===== src/rtl/food_pkg.sv =====
// Shared types and helpers for the food manager and its LFSR.
package food_pkg;

    typedef enum logic [1:0] {
        STATE_IDLE   = 2'd0,
        STATE_CHECK  = 2'd1,
        STATE_SEARCH = 2'd2
    } state_e;

    localparam int unsigned DEF_WIDTH     = 32;
    localparam int unsigned DEF_HEIGHT    = 24;
    localparam int unsigned DEF_POS_W     = 10;
    localparam int unsigned DEF_MAX_LEN   = 15;
    localparam int unsigned DEF_LEN_W     = 4;
    localparam int unsigned DEF_NUM_SNAKE = 2;
    localparam int unsigned DEF_NUM_FOOD  = 2;
    localparam int unsigned DEF_MAX_TRIES = 64;
    localparam logic [15:0] DEF_SEED      = 16'hACE1;

    // Number of playable cells on a WIDTH x HEIGHT board.
    function automatic int unsigned board_cells(input int unsigned w, input int unsigned h);
        return w * h;
    endfunction

    // LSB of field idx in a flat vector of fw-bit fields.
    function automatic int unsigned field_lsb(input int unsigned idx, input int unsigned fw);
        return idx * fw;
    endfunction

endpackage


===== src/rtl/food_lfsr.sv =====
// 16-bit Galois LFSR (taps 16,14,13,11), reloaded with SEED on reset.
module lfsr_galois
    import food_pkg::*;
#(
    parameter logic [15:0] SEED  = DEF_SEED,
    parameter int unsigned OUT_W = DEF_POS_W
) (
    input  logic             clk,
    input  logic             rst,
    output logic [OUT_W-1:0] rnd_o
);

    localparam logic [15:0] TAPS = 16'hB400;

    logic [15:0] lfsr_q;
    logic [15:0] lfsr_d;

    // Right-shifting Galois step: feedback bit XORs into the tap positions.
    always_comb begin
        lfsr_d = lfsr_q >> 1;
        if (lfsr_q[0]) begin
            lfsr_d = lfsr_d ^ TAPS;
        end
    end

    // Free-running register; only reset reloads the seed.
    always_ff @(posedge clk) begin
        if (rst) begin
            lfsr_q <= SEED;
        end else begin
            lfsr_q <= lfsr_d;
        end
    end

    assign rnd_o = lfsr_q[OUT_W-1:0];

endmodule


===== src/rtl/food_manager.sv =====
// Multi-slot food placement and per-snake scoring, driven by game-step pulses.
module food_manager
    import food_pkg::*;
#(
    parameter int unsigned WIDTH     = DEF_WIDTH,
    parameter int unsigned HEIGHT    = DEF_HEIGHT,
    parameter int unsigned POS_W     = DEF_POS_W,
    parameter int unsigned MAX_LEN   = DEF_MAX_LEN,
    parameter int unsigned LEN_W     = DEF_LEN_W,
    parameter int unsigned NUM_SNAKE = DEF_NUM_SNAKE,
    parameter int unsigned NUM_FOOD  = DEF_NUM_FOOD,
    parameter int unsigned MAX_TRIES = DEF_MAX_TRIES,
    parameter logic [15:0] SEED      = DEF_SEED
) (
    input  logic                               clk,
    input  logic                               rst,
    input  logic                               step_i,
    input  logic [NUM_SNAKE*MAX_LEN*POS_W-1:0] snake_body_i,
    input  logic [NUM_SNAKE*LEN_W-1:0]         snake_len_i,
    input  logic [NUM_SNAKE*POS_W-1:0]         snake_head_i,
    output logic [NUM_FOOD*POS_W-1:0]          food_pos_o,
    output logic [NUM_FOOD-1:0]                food_valid_o,
    output logic [NUM_SNAKE*LEN_W-1:0]         score_o,
    output logic [NUM_SNAKE-1:0]               eat_pulse_o,
    output logic                               busy_o,
    output logic                               step_dropped_o
);

    localparam int unsigned BOARD_CELLS = board_cells(WIDTH, HEIGHT);
    localparam int unsigned MAX_SCORE   = (1 << LEN_W) - 1;
    localparam int unsigned TRY_W       = $clog2(MAX_TRIES);
    localparam int unsigned NSEG        = NUM_SNAKE * MAX_LEN;

    state_e                         state_q, state_d;
    logic [NUM_FOOD*POS_W-1:0]      food_pos_q, food_pos_d;
    logic [NUM_FOOD-1:0]            food_valid_q, food_valid_d;
    logic [NUM_FOOD-1:0]            pending_q, pending_d;
    logic [NUM_SNAKE*LEN_W-1:0]     score_q, score_d;
    logic [NUM_SNAKE-1:0]           eat_pulse_q, eat_pulse_d;
    logic [TRY_W-1:0]               try_q, try_d;
    logic                           busy_q, busy_d;
    logic                           step_dropped_q, step_dropped_d;

    logic [POS_W-1:0]               cand;
    logic [NSEG-1:0]                seg_hit;
    logic [NUM_SNAKE-1:0]           head_hit;
    logic [NUM_FOOD-1:0]            food_hit;
    logic                           cand_good;
    logic [NUM_FOOD*NUM_SNAKE-1:0]  head_on_food;
    logic [NUM_FOOD*NUM_SNAKE-1:0]  eat_mat;

    lfsr_galois #(
        .SEED  (SEED),
        .OUT_W (POS_W)
    ) u_lfsr (
        .clk   (clk),
        .rst   (rst),
        .rnd_o (cand)
    );

    // Occupancy comparators: candidate against live body segments, heads and placed foods.
    for (genvar s = 0; s < NUM_SNAKE; s++) begin : g_snake
        assign head_hit[s] = (snake_head_i[field_lsb(s, POS_W) +: POS_W] == cand);
        for (genvar j = 0; j < MAX_LEN; j++) begin : g_seg
            assign seg_hit[s*MAX_LEN+j] =
                (LEN_W'(j) < snake_len_i[field_lsb(s, LEN_W) +: LEN_W]) &&
                (snake_body_i[field_lsb(s*MAX_LEN+j, POS_W) +: POS_W] == cand);
        end
    end

    for (genvar f = 0; f < NUM_FOOD; f++) begin : g_food
        assign food_hit[f] = food_valid_q[f] &&
                             (food_pos_q[field_lsb(f, POS_W) +: POS_W] == cand);
        for (genvar s = 0; s < NUM_SNAKE; s++) begin : g_head
            assign head_on_food[f*NUM_SNAKE+s] =
                (snake_head_i[field_lsb(s, POS_W) +: POS_W] == food_pos_q[field_lsb(f, POS_W) +: POS_W]);
        end
    end

    assign cand_good = (32'(cand) < BOARD_CELLS) && !(|seg_hit) && !(|head_hit) && !(|food_hit);

    // Per valid slot, only the lowest-index snake whose head sits on it eats it.
    always_comb begin
        eat_mat = '0;
        for (int f = 0; f < NUM_FOOD; f++) begin
            if (food_valid_q[f]) begin
                for (int s = NUM_SNAKE - 1; s >= 0; s--) begin
                    if (head_on_food[f*NUM_SNAKE+s]) begin
                        eat_mat[f*NUM_SNAKE +: NUM_SNAKE] = NUM_SNAKE'(1) << s;
                    end
                end
            end
        end
    end

    // State register.
    always_ff @(posedge clk) begin
        if (rst) begin
            state_q <= STATE_IDLE;
        end else begin
            state_q <= state_d;
        end
    end

    // Next-state logic.
    always_comb begin
        state_d = state_q;
        case (state_q)
            STATE_IDLE: begin
                if (step_i) begin
                    state_d = STATE_CHECK;
                end else if (|pending_q) begin
                    state_d = STATE_SEARCH;
                end
            end
            STATE_CHECK:  state_d = (|pending_d) ? STATE_SEARCH : STATE_IDLE;
            STATE_SEARCH: state_d = (|pending_d) ? STATE_SEARCH : STATE_IDLE;
            default:      state_d = STATE_IDLE;
        endcase
    end

    assign busy_d = (state_d != STATE_IDLE);

    // Datapath next values: scoring in CHECK, one placement candidate per SEARCH cycle.
    always_comb begin
        int unsigned sum;
        int unsigned tgt;
        logic        tgt_found;
        food_pos_d     = food_pos_q;
        food_valid_d   = food_valid_q;
        pending_d      = pending_q;
        score_d        = score_q;
        try_d          = try_q;
        eat_pulse_d    = '0;
        step_dropped_d = step_i && (state_q != STATE_IDLE);
        sum            = 0;
        tgt            = 0;
        tgt_found      = 1'b0;
        case (state_q)
            STATE_CHECK: begin
                for (int s = 0; s < NUM_SNAKE; s++) begin
                    sum = 32'(score_q[s*LEN_W +: LEN_W]);
                    for (int f = 0; f < NUM_FOOD; f++) begin
                        if (eat_mat[f*NUM_SNAKE+s]) begin
                            sum            = sum + 1;
                            eat_pulse_d[s] = 1'b1;
                        end
                    end
                    if (sum > MAX_SCORE) begin
                        sum = MAX_SCORE;
                    end
                    score_d[s*LEN_W +: LEN_W] = LEN_W'(sum);
                end
                for (int f = 0; f < NUM_FOOD; f++) begin
                    if (|eat_mat[f*NUM_SNAKE +: NUM_SNAKE]) begin
                        food_valid_d[f] = 1'b0;
                    end
                end
                pending_d = pending_q | ~food_valid_d;
            end
            STATE_SEARCH: begin
                for (int f = NUM_FOOD - 1; f >= 0; f--) begin
                    if (pending_q[f]) begin
                        tgt       = f;
                        tgt_found = 1'b1;
                    end
                end
                if (tgt_found) begin
                    if (cand_good) begin
                        food_pos_d[tgt*POS_W +: POS_W] = cand;
                        food_valid_d[tgt]              = 1'b1;
                        pending_d[tgt]                 = 1'b0;
                        try_d                          = '0;
                    end else if (try_q == TRY_W'(MAX_TRIES - 1)) begin
                        pending_d[tgt] = 1'b0;
                        try_d          = '0;
                    end else begin
                        try_d = try_q + TRY_W'(1);
                    end
                end
            end
            default: ;
        endcase
    end

    // Datapath and output registers.
    always_ff @(posedge clk) begin
        if (rst) begin
            food_pos_q     <= '0;
            food_valid_q   <= '0;
            pending_q      <= '1;
            score_q        <= '0;
            eat_pulse_q    <= '0;
            try_q          <= '0;
            busy_q         <= 1'b0;
            step_dropped_q <= 1'b0;
        end else begin
            food_pos_q     <= food_pos_d;
            food_valid_q   <= food_valid_d;
            pending_q      <= pending_d;
            score_q        <= score_d;
            eat_pulse_q    <= eat_pulse_d;
            try_q          <= try_d;
            busy_q         <= busy_d;
            step_dropped_q <= step_dropped_d;
        end
    end

    assign food_pos_o     = food_pos_q;
    assign food_valid_o   = food_valid_q;
    assign score_o        = score_q;
    assign eat_pulse_o    = eat_pulse_q;
    assign busy_o         = busy_q;
    assign step_dropped_o = step_dropped_q;

endmodule


===== config.mk =====
export PLATFORM = ihp-sg13g2
export DESIGN_NAME = food_manager
export DESIGN_NICKNAME = d
export VERILOG_FILES = /design/src/rtl/food_pkg.sv /design/src/rtl/food_lfsr.sv /design/src/rtl/food_manager.sv
export SDC_FILE = /design/constraint.sdc
export NUM_CORES = 1
export LEC_CHECK = 0
export BUFFER_PORTS_ARGS = -buffer_cell sg13g2_buf_2
export CORE_MARGIN = 20
export CORE_UTILIZATION = 50
export CTS_BUF_LIST = sg13g2_buf_2
export DETAILED_ROUTE_END_ITERATION = 6
export PLACE_DENSITY = 0.8
export SLEW_MARGIN = 20
export SYNTH_ARGS = -nofsm -noshare
export SYNTH_HDL_FRONTEND = slang
export SYNTH_SLANG_ARGS = --single-unit

===== constraint.sdc =====
create_clock -name clk -period 3.5 [get_ports clk]
set_input_delay 0.7 -clock clk [delete_from_list [all_inputs] [get_ports clk]]
set_output_delay 0.7 -clock clk [all_outputs]
set_load 0.02 [all_outputs]

[Yosys cells after proc, flatten, opt, wreduce, memory -nomap -nowiden]
Cells that the tools add are included.
Word-level totals
  bits in registers: 60
  input port bits: 331
  word-level logic and storage cells: 207
Operators by class
  add/sub/neg operators: 6
  multipliers: 1
  order comparisons: 35
  equal/unequal tests: 43
  shifts and indexed selects: 2
  muxes and demuxes: 47
  bitwise gates (word level): 7
  reductions and logical operators: 56
Operators by type and width (number)
  $eq 10x10->1: 38
  $mux 32: 8
  $add 32x1->32 const B: 2
  $gt 32x4->1 const B: 2
  $lt 4x4->1 const A: 14
  $logic_and 1x1->1: 37
  $neg 32->34: 1
  $shift 10x34->20 const A: 1
  $shiftx 10x34->20: 1
  $ge 32x1->1 const B: 1
  $lt 3x4->1 const A: 8
  $lt 32x2->1 const B: 1
  $mul 32x3->31 const B: 1
  $reduce_or 30->1: 1
  $mux 2: 14
  $bwmux 20: 1
  $lt 1x4->1 const A: 4
  $lt 2x4->1 const A: 4
  $mux 16: 1
  $reduce_or 2->1: 8
  $mux 1: 13
  $mux 6: 2
  $pmux 2 s2: 3
  $add 4x1->5 const B: 2
  other kinds (19): 29

[Depth between registers and ports, before layout]
Gate-level depths: netlist of the first run.
  word-level depth: 17
  mapped depth: 12
  depth with buffers taken out: 8

[By module]
A second synthesis of the first run with hierarchy kept.
Second synthesis, totals
  cells, all modules: 916
  area total of the unflattened synthesis: 14270.1 um2
Modules (own cells, without submodules)
  food_manager: times used 1, cells each 869, area an instance 13185.1 um2, sequential area each 2155.5 um2
  lfsr_galois: times used 1, cells each 47, area an instance 1085.0 um2, sequential area each 783.8 um2

[Worst setup path after synthesis of the first run]
Ideal clock, no wire load.
  path type: input-to-reg
  from: in snake_len_i[6]
  to: reg food_pos_q[10], in the netlist food_pos_o[10]
  library setup time: 118 ps
  arrival time: 1840 ps
  required time: 3382 ps
  setup slack: 1542 ps
  stages: 11
  cells stage by stage: buf_4 > nor4_1 > nor4_1 > nand3_1 > nand4_1 > nor4_2 > and3_1 > buf_8 > nand3_1 > buf_8 > mux2_1
Between the ends
  word-level cells in the longest chain between the ends: 8
  elaborated cells on any way between the ends: 36
  classes of those cells: order compare (15); reduce/logical (21)
RTL lines
  start: declaration: RTL line food_manager.sv:19  | input logic [NUM_SNAKE*LEN_W-1:0] snake_len_i,
  $lt 1x4->1, or another cell as far along: RTL line food_manager.sv:66  | (LEN_W'(j) < snake_len_i[field_lsb(s, LEN_W) +: LEN_W]) &&
  $logic_and 1x1->1: RTL line food_manager.sv:66
  $reduce_or 30->1 (*): RTL line food_manager.sv:80  | assign cand_good = (32'(cand) < BOARD_CELLS) && !(|seg_hit) && !(|head_hit) && !(|food_hit);
  $logic_not 1->1 (*): RTL line food_manager.sv:80
  $logic_and 1x1->1 (*) (3 in a row): RTL line food_manager.sv:80
  $reduce_and 3->1 (no line) (*)
  end signal: assignment: RTL line food_manager.sv:198  | food_pos_q <= food_pos_d;
  end: declaration: RTL line food_manager.sv:35  | logic [NUM_FOOD*POS_W-1:0] food_pos_q, food_pos_d;
Mark *: on every way between the ends. The rest lies on a longest branch, timed or not.
A chain may end at the register's enable or synchronous reset.

[Worst setup path in the final report of the first run]
  from: reg u_lfsr.lfsr_q[6]
  to: reg food_pos_q[17], in the netlist food_pos_o[17]
Between the ends
  word-level cells in the longest chain between the ends: 8
  elaborated cells on any way between the ends: 79
  classes of those cells: order compare (1); eq/ne (34); shift (1); mux (1); reduce/logical (42)
RTL lines
  start: declaration: RTL line food_lfsr.sv:15  | logic [15:0] lfsr_q;
  start signal: assignment: RTL line food_lfsr.sv:31  | lfsr_q <= lfsr_d;
  $eq 10x10->1: RTL line food_manager.sv:67  | (snake_body_i[field_lsb(s*MAX_LEN+j, POS_W) +: POS_W] == cand);
  $logic_and 1x1->1: RTL line food_manager.sv:66
  $reduce_or 30->1: RTL line food_manager.sv:80
  $logic_not 1->1: RTL line food_manager.sv:80
  $logic_and 1x1->1 (3 in a row): RTL line food_manager.sv:80
  $reduce_and 3->1 (no line)
Parallel ways exist; a longest one is shown, timed or not.

==> impl_summary.md, run 1 <==
STA
Summed over all failing endpoints, the final setup total negative slack is 0 ns. For the finished layout, the period the worst path requires is 2.69 ns. The part of the cycle the worst path needs is between 70 and 80%.

On the final layout, the worst hold slack is 0.272 ns. The max-slew violation count was 0. Setup slack on the critical path of the routed design comes to ~0.81 ns. The number of setup violations in the final report is 0. At the pin with the least slew margin, the transition time is 0.416 ns.

The max-fanout violation count is 1. Setup repair after global routing left no endpoint under its margin. The clock arrives with 0.0121 ns of skew. Static timing analysis puts the maximum clock frequency at 0.372 GHz.

The hold violation total from the final report came to 0. The worst pin sits at a relative slew slack of 83.4%.

Synth
By area the synthesized netlist is led by xor2_1, dfrbpq_1, buf_16, xnor2_1, nor4_1. The cell type contributing the most total cell area after synthesis is xor2_1. The number of standard cells after synthesis is around 900. The number of different library cells in the post-synthesis netlist is 34. The average instance in the mapped netlist occupies 16.0 µm². Summed over its instances, the top area cell type makes up 32.5% of the synthesized netlist area.

The sequential share of the synthesized area is 20.3%. The post-synthesis register bit count is 60. The number of warnings printed during yosys synthesis is 1. The mapped cell area is 0.0145 mm².

Detailed routing
The first detailed-routing pass took 5 iterations. Dividing the detail-routed wire length by the instance count gives roughly 35 µm. In the routed layout, each cell is associated on average with a via count of 5.94.

After detailed routing, the number of remaining DRC violations is 0. In this run the remaining antenna-violating nets after routing total 0. The vias after detailed routing is 8048. The total wire length after detailed routing is 46800 µm.

The first-iteration detailed-routing DRC count is 578.

Clocking
The latest clock arrival within the worst-skew pair is 0.33 ns. The number of buffers created by CTS is 17. The total number of H-tree levels is 4. Hold repair after CTS inserted 0 buffers.

CTS saw 60 sinks. TritonCTS built the clock tree. The post-CTS resize count is 0.

The buffer levels on the longest clock path is 2. The number of buffers added for setup after CTS is 0. The clock slew at the register clock pins of the worst setup and hold paths is about 0.050 ns.

The root buffer cell chosen for the clock tree is buf_2.

Placed design
The cell area after placement is 0.0168 mm². Prior to clock tree synthesis, the placed netlist has a worst setup slack of 0.835 ns. Detailed placement ended at an HPWL of 40900 µm. The number of input and output port buffers inserted is 364. In this run, placement finished with an instance count of 1335. The placer congestion estimate is 0.705.

Floorplanning
After floorplanning, the core was sized to cover 0.0283 mm². The floorplan has 44 rows. The die covers 0.0442 mm². The initial core utilization is 51.2%. Tap insertion was completed with 0 tapcells. The die is 210 µm wide.

For this design the top-level I/O count stands at 365. The vertical extent of the die is approximately 210 µm.

Power
The fraction of power spent switching nets is 26.7%. Of the total power, the clock network draws 13.8%. In this run the static leakage power is 798 nW. The sum of internal, switching and leakage power is 1.87 mW.

The maximum VDD drop is ~7.5 mV. In this run, the combinational gates consume 33.1% of the power. For this design the ratio of total power to cell area is about 110 mW/mm².

The net switching power is 0.497 mW. The internal power is 1.37 mW. Registers are responsible for 53.1% of the overall power.

Global route
The pin count of the biggest net entering global routing is 17. The total global routing overflow is 0. Global routing consumed, over all layers together, 13.7% of the routing resources.

The number of global-route vias before repair is between 7000 and 8000. The number of antenna violations at the first check in global routing is 0. The first global-routing pass estimated 66100 µm of wire.

Setup path
The data arrival at the endpoint of the critical path is 2.90 ns. The critical path capture point type is a register. The worst register-to-register path has a depth of 11. The worst-path maximum fanout is 8. The most critical setup path has its endpoint at food_pos_o[17].

The data required time at the worst endpoint is 3.71 ns. The launch point of the worst reg-to-reg path is u_lfsr.lfsr_q[6]. The largest single stage delay on the critical path is 0.38 ns. The start point of the critical path is u_lfsr.lfsr_q[6]. The worst-path cell with the longest stage delay is nand3_1. The register-to-register setup slack is 0.81 ns. The critical path goes through buf_2, buf_1, xor2_1, nor4_1, nand3_1, nand4_1, nor4_2, and3_1, nand3_1, buf_1, mux2_1. The capture point of the worst reg-to-reg path is food_pos_o[17]. The startpoint class of the critical path is a register.

By startpoint and endpoint, the worst setup path is classified as register to register.

Run status
The run finished, with violations left. The final reports fail on max-fanout violations.

Cells and area
Of the cells placed in the final design, the portion with a size suffix greater than 1 is 29.1%. The multi-input combinational cells in the finished layout cover a total of 0.00947 mm². The post-layout instance area is between 0.015 and 0.02 mm².

The number of nets in the layout is 1685. The count of filler cells inserted in the layout is about 1600. The final standard cell utilization of the core is 60.0%.

The area growth from synthesis to layout is 17.1%. The number of diodes added for antenna fixing is 0. The number of standard cells in the layout, taps in and fillers out is 1356. Across the whole layout, storage elements account for 0.00294 mm².

Hold path
The tightest min-delay check is of the register to register type. Counting instances, the worst hold path has a depth of 1.

Job
Max-cap violations in this run came to 0.
worst max-delay path, delay by kind of cell (launching register included):
kind	cells	cell delay (ns)
and+or+nand+nor	6	1.16
buffers and inverters	3	0.73
DFF	1	0.33
xor gates and xnor gates	1	0.19
muxes	1	0.16
Yosys cell counts:
| cell | n |
|---|---|
| nor2_1 | 21 |
| nor4_1 | 76 |
| dlygate4sd2_1 | 1 |
| nor3_1 | 34 |
| nand3b_1 | 4 |
| buf_4 | 7 |
| buf_1 | 9 |
| buf_16 | 32 |
| xor2_1 | 324 |
| or3_2 | 1 |
| a21oi_1 | 24 |
| nand2b_1 | 6 |
| dfrbpq_1 | 60 |
| nor2b_1 | 44 |
| buf_8 | 14 |
| and3_1 | 4 |
| nand3_1 | 35 |
| nor4_2 | 2 |
| nor2_2 | 3 |
| o21ai_1 | 15 |
| or4_1 | 1 |
| nand2_1 | 24 |
| buf_2 | 3 |
| mux2_1 | 22 |
| and2_1 | 5 |
| a221oi_1 | 3 |
| a21o_1 | 3 |
| tiehi | 1 |
| inv_1 | 14 |
| or2_1 | 12 |
| xnor2_1 | 63 |
| nand4_1 | 28 |
| a22oi_1 | 4 |
| and4_1 | 5 |
registers in the layout, indices dropped and copies added (netlist names):
signal          flops
try_q               6
pending_q           2
busy_o              1
food_pos_o         20
food_valid_o        2
u_lfsr.lfsr_q      16
step_dropped_o      1
score_o             8
eat_pulse_o         2
state_q             2
power groups by stage:
| stage | clock, mW | sequential (mW) | combinational (mW) |
|---|---|---|---|
| floorplan | 0 | 0.994 | 0.458 |
| global placement | 0 | 1.00 | 0.587 |
| detailed placement | 0 | 1.00 | 0.605 |
| CTS | 0.263 | 0.989 | 0.608 |
| global route | 0.294 | 0.991 | 0.663 |
| finish | 0.258 | 0.990 | 0.618 |
final cells by class:
type	count	area share (%)
multi-input cells	763	55.8
repair buffers	438	22.8
flip-flops and latches	60	17.3
tie cells	60	2.57
clock buffers	17	0.910
inverters	14	0.449
clock inverters	4	0.128
layout by cell type, fill, tap and decap left out:
cell	n
buf_2	388
xor2_1	324
nor4_1	76
buf_1	66
xnor2_1	63
dfrbpq_1	60
tiehi	60
nor2b_1	44
nand3_1	35
nor3_1	34
nand4_1	28
nand2_1	24
a21oi_1	24
mux2_1	22
nor2_1	21
inv_1	18
o21ai_1	15
or2_1	12
nand2b_1	6
and4_1	5
and2_1	5
and3_1	4
nand3b_1	4
a22oi_1	4
a221oi_1	3
nor2_2	3
a21o_1	3
nor4_2	2
or4_1	1
or3_2	1
buf_4	1
how the worst min path moves through the flow:
stage	from	endpoint	slack, ns
after floorplan	u_lfsr.lfsr_q[15]	u_lfsr.lfsr_q[14]	0.25
after global placement	u_lfsr.lfsr_q[15]	u_lfsr.lfsr_q[14]	0.25
after detailed placement	u_lfsr.lfsr_q[15]	u_lfsr.lfsr_q[14]	0.26
after CTS	u_lfsr.lfsr_q[15]	u_lfsr.lfsr_q[14]	0.28
after global routing	u_lfsr.lfsr_q[15]	u_lfsr.lfsr_q[14]	0.28
final	u_lfsr.lfsr_q[15]	u_lfsr.lfsr_q[14]	0.27
logic make-up (layout without fill, tap and decap cells):
group	count (synthesis)	after routing	share of synthesized area [%]
buffers and inverters	80	473	14.3
XOR/XNOR	387	387	38.8
AND/OR/NAND/NOR	305	305	20.5
AO/OA/AOI/OAI	49	49	3.31
flip-flops	60	60	20.3
multiplexers	22	22	2.76
other	1	60	0.0501
per-layer routing:
layer,global-route usage [%],wire length (µm),vias up
Metal5,0,92,-
Metal4,1.50,3360,8
Metal3,22.5,21700,385
Metal2,32.1,21700,3725
Metal1,-,-,3930
No activity file was read; power rests on OpenSTA's default activity.
==> run 2: changes to the inputs <==
- clock period: 3.5 -> 2.67 ns (I/O delays scaled with it)
==> run 2 against run 1 <==
  * The run still ends with max-fanout violations unresolved
  * Critical endpoint is now food_pos_o[14]
  * Clock skew fell by 0.0014 ns
  * Highest routed layer unchanged
  * Final cell count rose by 0.88%
  * Largest cell class unchanged
  * Cell area rose by 1.2%
  * Worst setup slack got worse by 0.55 ns
==> impl_summary.md, run 2 (same netlist as run 1, synthesis figures left out) <==
STA
The minimum clock period is 2.41 ns (-0.278 ns). The final clock skew was 0.0107 ns (-0.00139 ns). The sum of negative setup slack is 0 ns (unchanged). The hold violation total from the final report came to 0 (unchanged).

The upper clock frequency limit is 0.415 GHz (+12%). The relative max-transition margin is 86.0% (+2.6 points). The max-slew violation count is 0 (unchanged). The part of the cycle the worst path needs is 90.3% (+13 points).

The worst-margin pin slew came to 0.351 ns (-0.0653 ns). The number of setup violations in the final report was 0 (unchanged). The hold slack is 0.268 ns (-0.00331 ns). Setup repair after global routing left no endpoint under its margin. The max-fanout violation count was 1 (unchanged).

Setup path
The capture point of the worst reg-to-reg path is food_pos_o[14]. The worst-path maximum fanout is 8 (unchanged). The data arrival at the endpoint of the critical path is 2.61 ns (-0.29 ns). The launch point of the worst reg-to-reg path is u_lfsr.lfsr_q[7]. The cell repeated most along the worst path is buf_1. The register-to-register setup slack came to 0.26 ns (-0.55 ns). The data required time at the worst endpoint was 2.87 ns (-0.84 ns).

The longest individual stage delay on the worst path came to 0.36 ns (-0.02 ns). The critical path goes through buf_1, buf_1, xor2_1, nor4_1, nand4_1, o21ai_1, a221oi_1, and3_1, nand3_1, buf_2, mux2_1. The number of cells on the worst reg-to-reg path came to 11 (unchanged). The largest individual stage delay along the critical path comes from the cell dfrbpq_1. The critical path capture point type is a register. The critical path is of the register to register type.

STA classifies the critical path startpoint as a register.

Power
The fraction of power consumed by combinational cells is 33.4% (+0.3 points). The maximum VDD drop is 3.15 mV (-58%). The cell area power density is 143 mW/mm² (+30%).

The fraction of power spent switching nets came to 26.4% (-0.25 points). The portion of total power attributed to sequential cells is 52.9% (-0.2 points). The part of the total power dissipated in the clock network was 13.6% (-0.2 points). The net switching power is 0.648 mW (+30%). The internal power is 1.80 mW (+32%).

The standby leakage power is 793 nW (-0.61%).

Clocking
The total number of H-tree levels came to 4 (unchanged). The number of buffers added for setup after CTS came to 0 (unchanged). The buffer levels on the longest clock path is 2 (unchanged). The clock tree root driver cell is buf_2. The number of buffers created by CTS is 17 (unchanged).

TritonCTS built the clock tree. The clock slew at the register clock pins of the worst setup and hold paths came to 0.05 ns (about the same). The post-CTS resize count came to 0 (unchanged). The latest clock arrival within the worst-skew pair was 0.32 ns (about the same). The number of buffers inserted for hold repair after clock tree synthesis was 0 (unchanged).

The number of sinks handled by clock tree synthesis is 60 (unchanged).

Floorplanning
The die outline area came to 0.0442 mm² (unchanged). The number of I/O pins is 365 (unchanged). The number of placement rows came to 44 (unchanged).

The initial core utilization is 51.2% (unchanged). The horizontal die dimension is 210 µm (unchanged). The vertical extent of the die came to 210 µm (unchanged). The well-tap cell count came to 0 (unchanged). The core box area is 0.0283 mm² (unchanged).

Cells and area
The number of nets in the layout is 1697 (+0.71%). The flip-flop count of the largest register after layout is 20 (unchanged). In the layout the commonest cells are buf_2, xor2_1, nor4_1, xnor2_1. The count of filler cells inserted in the layout was 1535 (-2.5%). The area growth from synthesis to layout is 18.5%. The number of diodes added for antenna fixing is 0 (unchanged). The most frequent standard cell in the layout excluding fill and tap cells is buf_2. The fraction of layout cells with a size suffix above 1 was 30.3% (+1.1 points).

Hold path
The worst hold path stage count is 1 (unchanged). The kind of path behind the tightest hold check is register to register. The hold path endpoint is u_lfsr.lfsr_q[14].

In this run the most critical hold path is launched from u_lfsr.lfsr_q[15].

Global route
The number of antenna violations at the first check in global routing came to 0 (unchanged). The number of global-route vias before repair is 7916 (-0.44%). The wire length of the first global-routing pass came to 65300 µm (-1.3%).

The total global routing overflow is 0 (unchanged). The pin count of the biggest net entering global routing is 17 (unchanged). The global-route usage over all layers is 13.5% (-0.26 points).

Detailed routing
The first-iteration detailed-routing DRC count is 593 (+2.6%). The final antenna-violating net count is 0 (unchanged). The length of routed wiring on Metal2 is 22300 µm (+2.9%). The detailed-routed wire length on Metal3 is 20900 µm (-3.6%). The number of iterations in the first detailed-routing pass is 5 (unchanged). The total wire length after detailed routing is 46400 µm (-0.88%).

The post-detailed-route via-to-cell ratio is 5.95 (+0.23%). The per-cell routed wire length came to 33.9 µm (-1.7%). The vias after detailed routing is 8138 (+1.1%). The number of DRC violations after detailed routing is 0 (unchanged). The Metal4 layer wire length in the routed design is 2770 µm (-17%).

Run status
The checks that failed: max-fanout violations. The flow ran to the end, but the final reports show violations.

Job
The number of maximum-capacitance constraint violations came to 0 (unchanged).

Placed design
The estimated wirelength of the detail-placed design came to 40700 µm (-0.62%). The number of input and output port buffers inserted is 364 (unchanged). The placer congestion estimate came to 0.702 (-0.48%).
[run 2: changes by cell type in the layout (fill, tap and decap cells not counted), sizes merged]
cell,before,now
buf,455,467
[run 2: layout make-up]
cell class / count / area, µm² / area share, %
Inverter: 14 / 76.2 / 0.444
Sequential cell: 60 / 2940 / 17.1
Tie cell: 60 / 435 / 2.54
Clock buffer: 17 / 154 / 0.899
Clock inverter: 4 / 21.8 / 0.127
Multi-Input combinational cell: 763 / 9470 / 55.2
Timing Repair Buffer: 450 / 4070 / 23.7
[run 2: worst max path at each step]
stage               cells after the start        startpoint              to
floorplan                              11    snake_len_i[6]  food_pos_o[10]
global placement                       10    snake_len_i[6]  food_pos_o[19]
detailed placement                     10    snake_len_i[6]  food_pos_o[14]
CTS                                    11  u_lfsr.lfsr_q[7]  food_pos_o[14]
global route                           11  u_lfsr.lfsr_q[7]  food_pos_o[14]
finish                                 11  u_lfsr.lfsr_q[7]  food_pos_o[14]
[run 2: power by group through the flow]
stage                     sequential [mW]  combinational, mW  clock, mW
after floorplan                      1.30              0.601          0
after global placement               1.32              0.783          0
after detailed placement             1.32              0.802          0
after CTS                            1.30              0.806      0.338
after global routing                 1.30              0.876      0.373
final                                1.30              0.820      0.335
[run 2: metal layers]
metal / vias to the layer above / share of wire (%) / GRT usage [%]
Metal5: - / 0.89 / 0.360
Metal4: 21 / 6.0 / 0.628
Metal3: 383 / 45 / 21.5
Metal2: 3779 / 48 / 32.8
Metal1: 3955 / - / -
[run 2: worst max-delay path, delay by kind of cell (launching register included)]
| kind | cells | cell delay (ns) |
|---|---|---|
| AO/OA/AOI/OAI | 2 | 0.30 |
| XOR/XNOR | 1 | 0.14 |
| buffers and inverters | 3 | 0.66 |
| flip-flops | 1 | 0.36 |
| multiplexers | 1 | 0.15 |
| AND/OR/NAND/NOR | 4 | 0.69 |
[run 2: stage by stage]
| stage | cells | worst slack, ns | area [µm²] | utilization (%) | total power, mW |
|---|---|---|---|---|---|
| final | 1368 | 0.258 | 17200 | 60.7 | 2.45 |
| after global routing | 1368 | 0.0907 | 17200 | 60.7 | 2.55 |
| after CTS | 1368 | 0.270 | 17200 | 60.7 | 2.44 |
| after detailed placement | 1347 | 0.219 | 17000 | 60.1 | 2.12 |
| after global placement | 1347 | 0.292 | 17000 | 60.1 | 2.10 |
| after floorplan | 963 | 0.878 | 14900 | - | 1.90 |
==> run 3: changes to the inputs <==
- clock period: 2.67 -> 2.4 ns (I/O delays scaled with it)
==> run 3 against run 2 <==
  * The run still ends with max-fanout violations unresolved
  * Sequential share of layout area decreased by 0.061 points
  * Worst hold slack improved by 0.0046 ns
  * Maximum frequency increased by 7.3%
  * Global-route usage grew 0.16 points
  * Register-to-register slack got worse by 0.11 ns
  * Highest routed layer unchanged
==> impl_summary.md, run 3 (same netlist as run 1, synthesis figures left out) <==
Detailed routing
The detailed-routed wire length on Metal3 is 21500 µm (+3.1%). The vias after detailed routing came to 8154 (+0.20%). The length of routed wiring on Metal2 was 22100 µm (-0.65%).

The first-iteration detailed-routing DRC count is 592 (-0.17%). In this run the top signal layer used is Metal5. The total wire length after detailed routing is 46800 µm (+1.0%). The final antenna-violating net count came to 0 (unchanged).

The number of iterations in the first detailed-routing pass is 5 (unchanged). The per-cell routed wire length was 34.3 µm (+1.2%). The Metal4 layer wire length in the routed design is 3070 µm (+11%). The post-detailed-route via-to-cell ratio is 5.97 (+0.42%). The number of DRC violations after detailed routing is 0 (unchanged).

Setup path
The data required time at the worst endpoint is 2.59 ns (-0.28 ns). Traced cell by cell, the critical path runs through buf_1, xor2_1, nor4_1, nand4_1, o21ai_1, a221oi_1, and3_1, nand3_1, buf_4, mux2_1. The worst-path cell with the longest stage delay is dfrbpq_1. The longest individual stage delay on the worst path is 0.35 ns (about the same). The worst setup path is of the register to register kind. STA classifies the critical path endpoint as a register. The data arrival at the endpoint of the critical path is 2.44 ns (-0.17 ns). The startpoint class of the critical path is a register. The worst-path maximum fanout is 7 (-1).

Clocking
The post-CTS resize count is 0 (unchanged). The buffer levels on the longest clock path is 2 (unchanged). The total number of H-tree levels is 4 (unchanged). The clock tree root driver cell is buf_2. The number of buffers inserted for hold repair after clock tree synthesis is 0 (unchanged). The number of sinks handled by clock tree synthesis is 60 (unchanged). The number of buffers created by CTS is 17 (unchanged). The clock slew at the register clock pins of the worst setup and hold paths was 0.06 ns (about the same). The CTS tree is built. The latest clock arrival within the worst-skew pair is 0.31 ns (about the same).

The number of buffers added for setup after CTS was 0 (unchanged).

Run status
The flow ran to the end, but the final reports show violations. The final reports fail on max-fanout violations.

Global route
The number of antenna violations at the first check in global routing is 0 (unchanged). The wire length of the first global-routing pass is 65500 µm (+0.31%). The number of global-route vias before repair is 7822 (-1.2%). The global-route usage over all layers is 13.6% (+0.16 points). The pin count of the biggest net entering global routing is 17 (unchanged). The total global routing overflow came to 0 (unchanged).

Placed design
The placer congestion estimate is 0.703 (+0.23%). The pre-CTS worst setup slack was 0.197 ns (-0.0216 ns). The estimated wirelength of the detail-placed design is 41100 µm (+1.1%). The number of input and output port buffers inserted is 364 (unchanged).

Cells and area
The final standard cell utilization of the core is 60.9% (+0.22 points). The flip-flop count of the largest register after layout is 20 (unchanged). The fraction of layout cells with a size suffix above 1 is 30.8% (+0.51 points). The count of filler cells inserted in the layout is 1574 (+2.5%). Leaving out fill and tap cells, the most frequent cell in the layout is buf_2.

In the layout the commonest cells are buf_2, xor2_1, nor4_1, xnor2_1. From synthesis to final layout, the design area changed by 18.9%. The number of nets in the layout is 1694 (-0.18%). The number of diodes added for antenna fixing is 0 (unchanged).

STA
The minimum clock period is 2.25 ns (-0.165 ns). Setup repair after global routing left no endpoint under its margin. The hold violation total from the final report is 0 (unchanged). The part of the cycle the worst path needs is 93.6% (+3.3 points). The final clock skew is 0.00940 ns (-0.00133 ns). The sum of negative setup slack is 0 ns (unchanged). The smallest setup slack after layout is 0.153 ns (-0.105 ns).

The worst-margin pin slew is 0.359 ns (+0.00877 ns). The upper clock frequency limit was 0.445 GHz (+7.3%). The max-fanout violation count is 1 (unchanged). The relative max-transition margin is 85.7% (-0.35 points). The max-slew violation count is 0 (unchanged).

The number of setup violations in the final report came to 0 (unchanged).

Power
The standby leakage power is 783 nW (-1.2%). The maximum VDD drop is 11.2 mV (+250%). The cell area power density is 159 mW/mm² (+11%).

Floorplanning
The initial core utilization was 51.2% (unchanged). The vertical extent of the die is 210 µm (unchanged). The horizontal die dimension is 210 µm (unchanged). The die outline area is 0.0442 mm² (unchanged). The number of I/O pins is 365 (unchanged). The core box area is 0.0283 mm² (unchanged). The well-tap cell count was 0 (unchanged). The number of placement rows came to 44 (unchanged).

Job
The number of maximum-capacitance constraint violations is 0 (unchanged).

Hold path
The worst hold path belongs to the class register to register.
-- run 3: final timing paths --
path                                   startpoint          endpoint  slack (ns)  cells after the start
worst max-delay path             u_lfsr.lfsr_q[4]    food_pos_o[14]        0.15                     10
worst min-delay path            u_lfsr.lfsr_q[10]  u_lfsr.lfsr_q[9]        0.27                      1
worst max register to register   u_lfsr.lfsr_q[4]    food_pos_o[14]        0.15                     10
worst min register to register  u_lfsr.lfsr_q[10]  u_lfsr.lfsr_q[9]        0.27                      1
-- run 3: worst max-delay path, delay by kind of cell (launching register included) --
family / cells / cell delay (ns)
simple gates: 4 / 0.76
compound gates: 2 / 0.29
flops: 1 / 0.35
buf+inv: 2 / 0.45
mux: 1 / 0.16
xor+xnor: 1 / 0.12
-- run 3: layer usage --
metal | up-vias | global-route usage [%]
Metal5 | - | 0
Metal4 | 12 | 1.08
Metal3 | 430 | 22.2
Metal2 | 3772 | 32.6
Metal1 | 3940 | -
-- run 3: final cells by class --
type | instances | area, µm² | area share, %
repair buffers | 447 | 4130 | 24.0
inverters | 14 | 76.2 | 0.442
clock inverters | 4 | 21.8 | 0.126
clock buffers | 17 | 154 | 0.895
multi-input cells | 763 | 9470 | 55.0
flip-flops and latches | 60 | 2940 | 17.1
tie cells | 60 | 435 | 2.53
-- run 3: metrics by stage --
stage                     hold WS, ns  total power, mW  std cells  cell area [µm²]
after global placement          0.248             2.35       1344            17000
after floorplan                 0.246             2.12        963            14900
final                           0.273             2.74       1365            17200
after global routing            0.294             2.85       1365            17200
after CTS                       0.274             2.73       1365            17200
after detailed placement        0.254             2.37       1344            17000
-- run 3: power breakdown --
part | total (mW) | internal (mW) | switching [mW]
clock | 0.365 | 0.142 | 0.222
combinational | 0.929 | 0.483 | 0.446
sequential | 1.44 | 1.39 | 0.0520
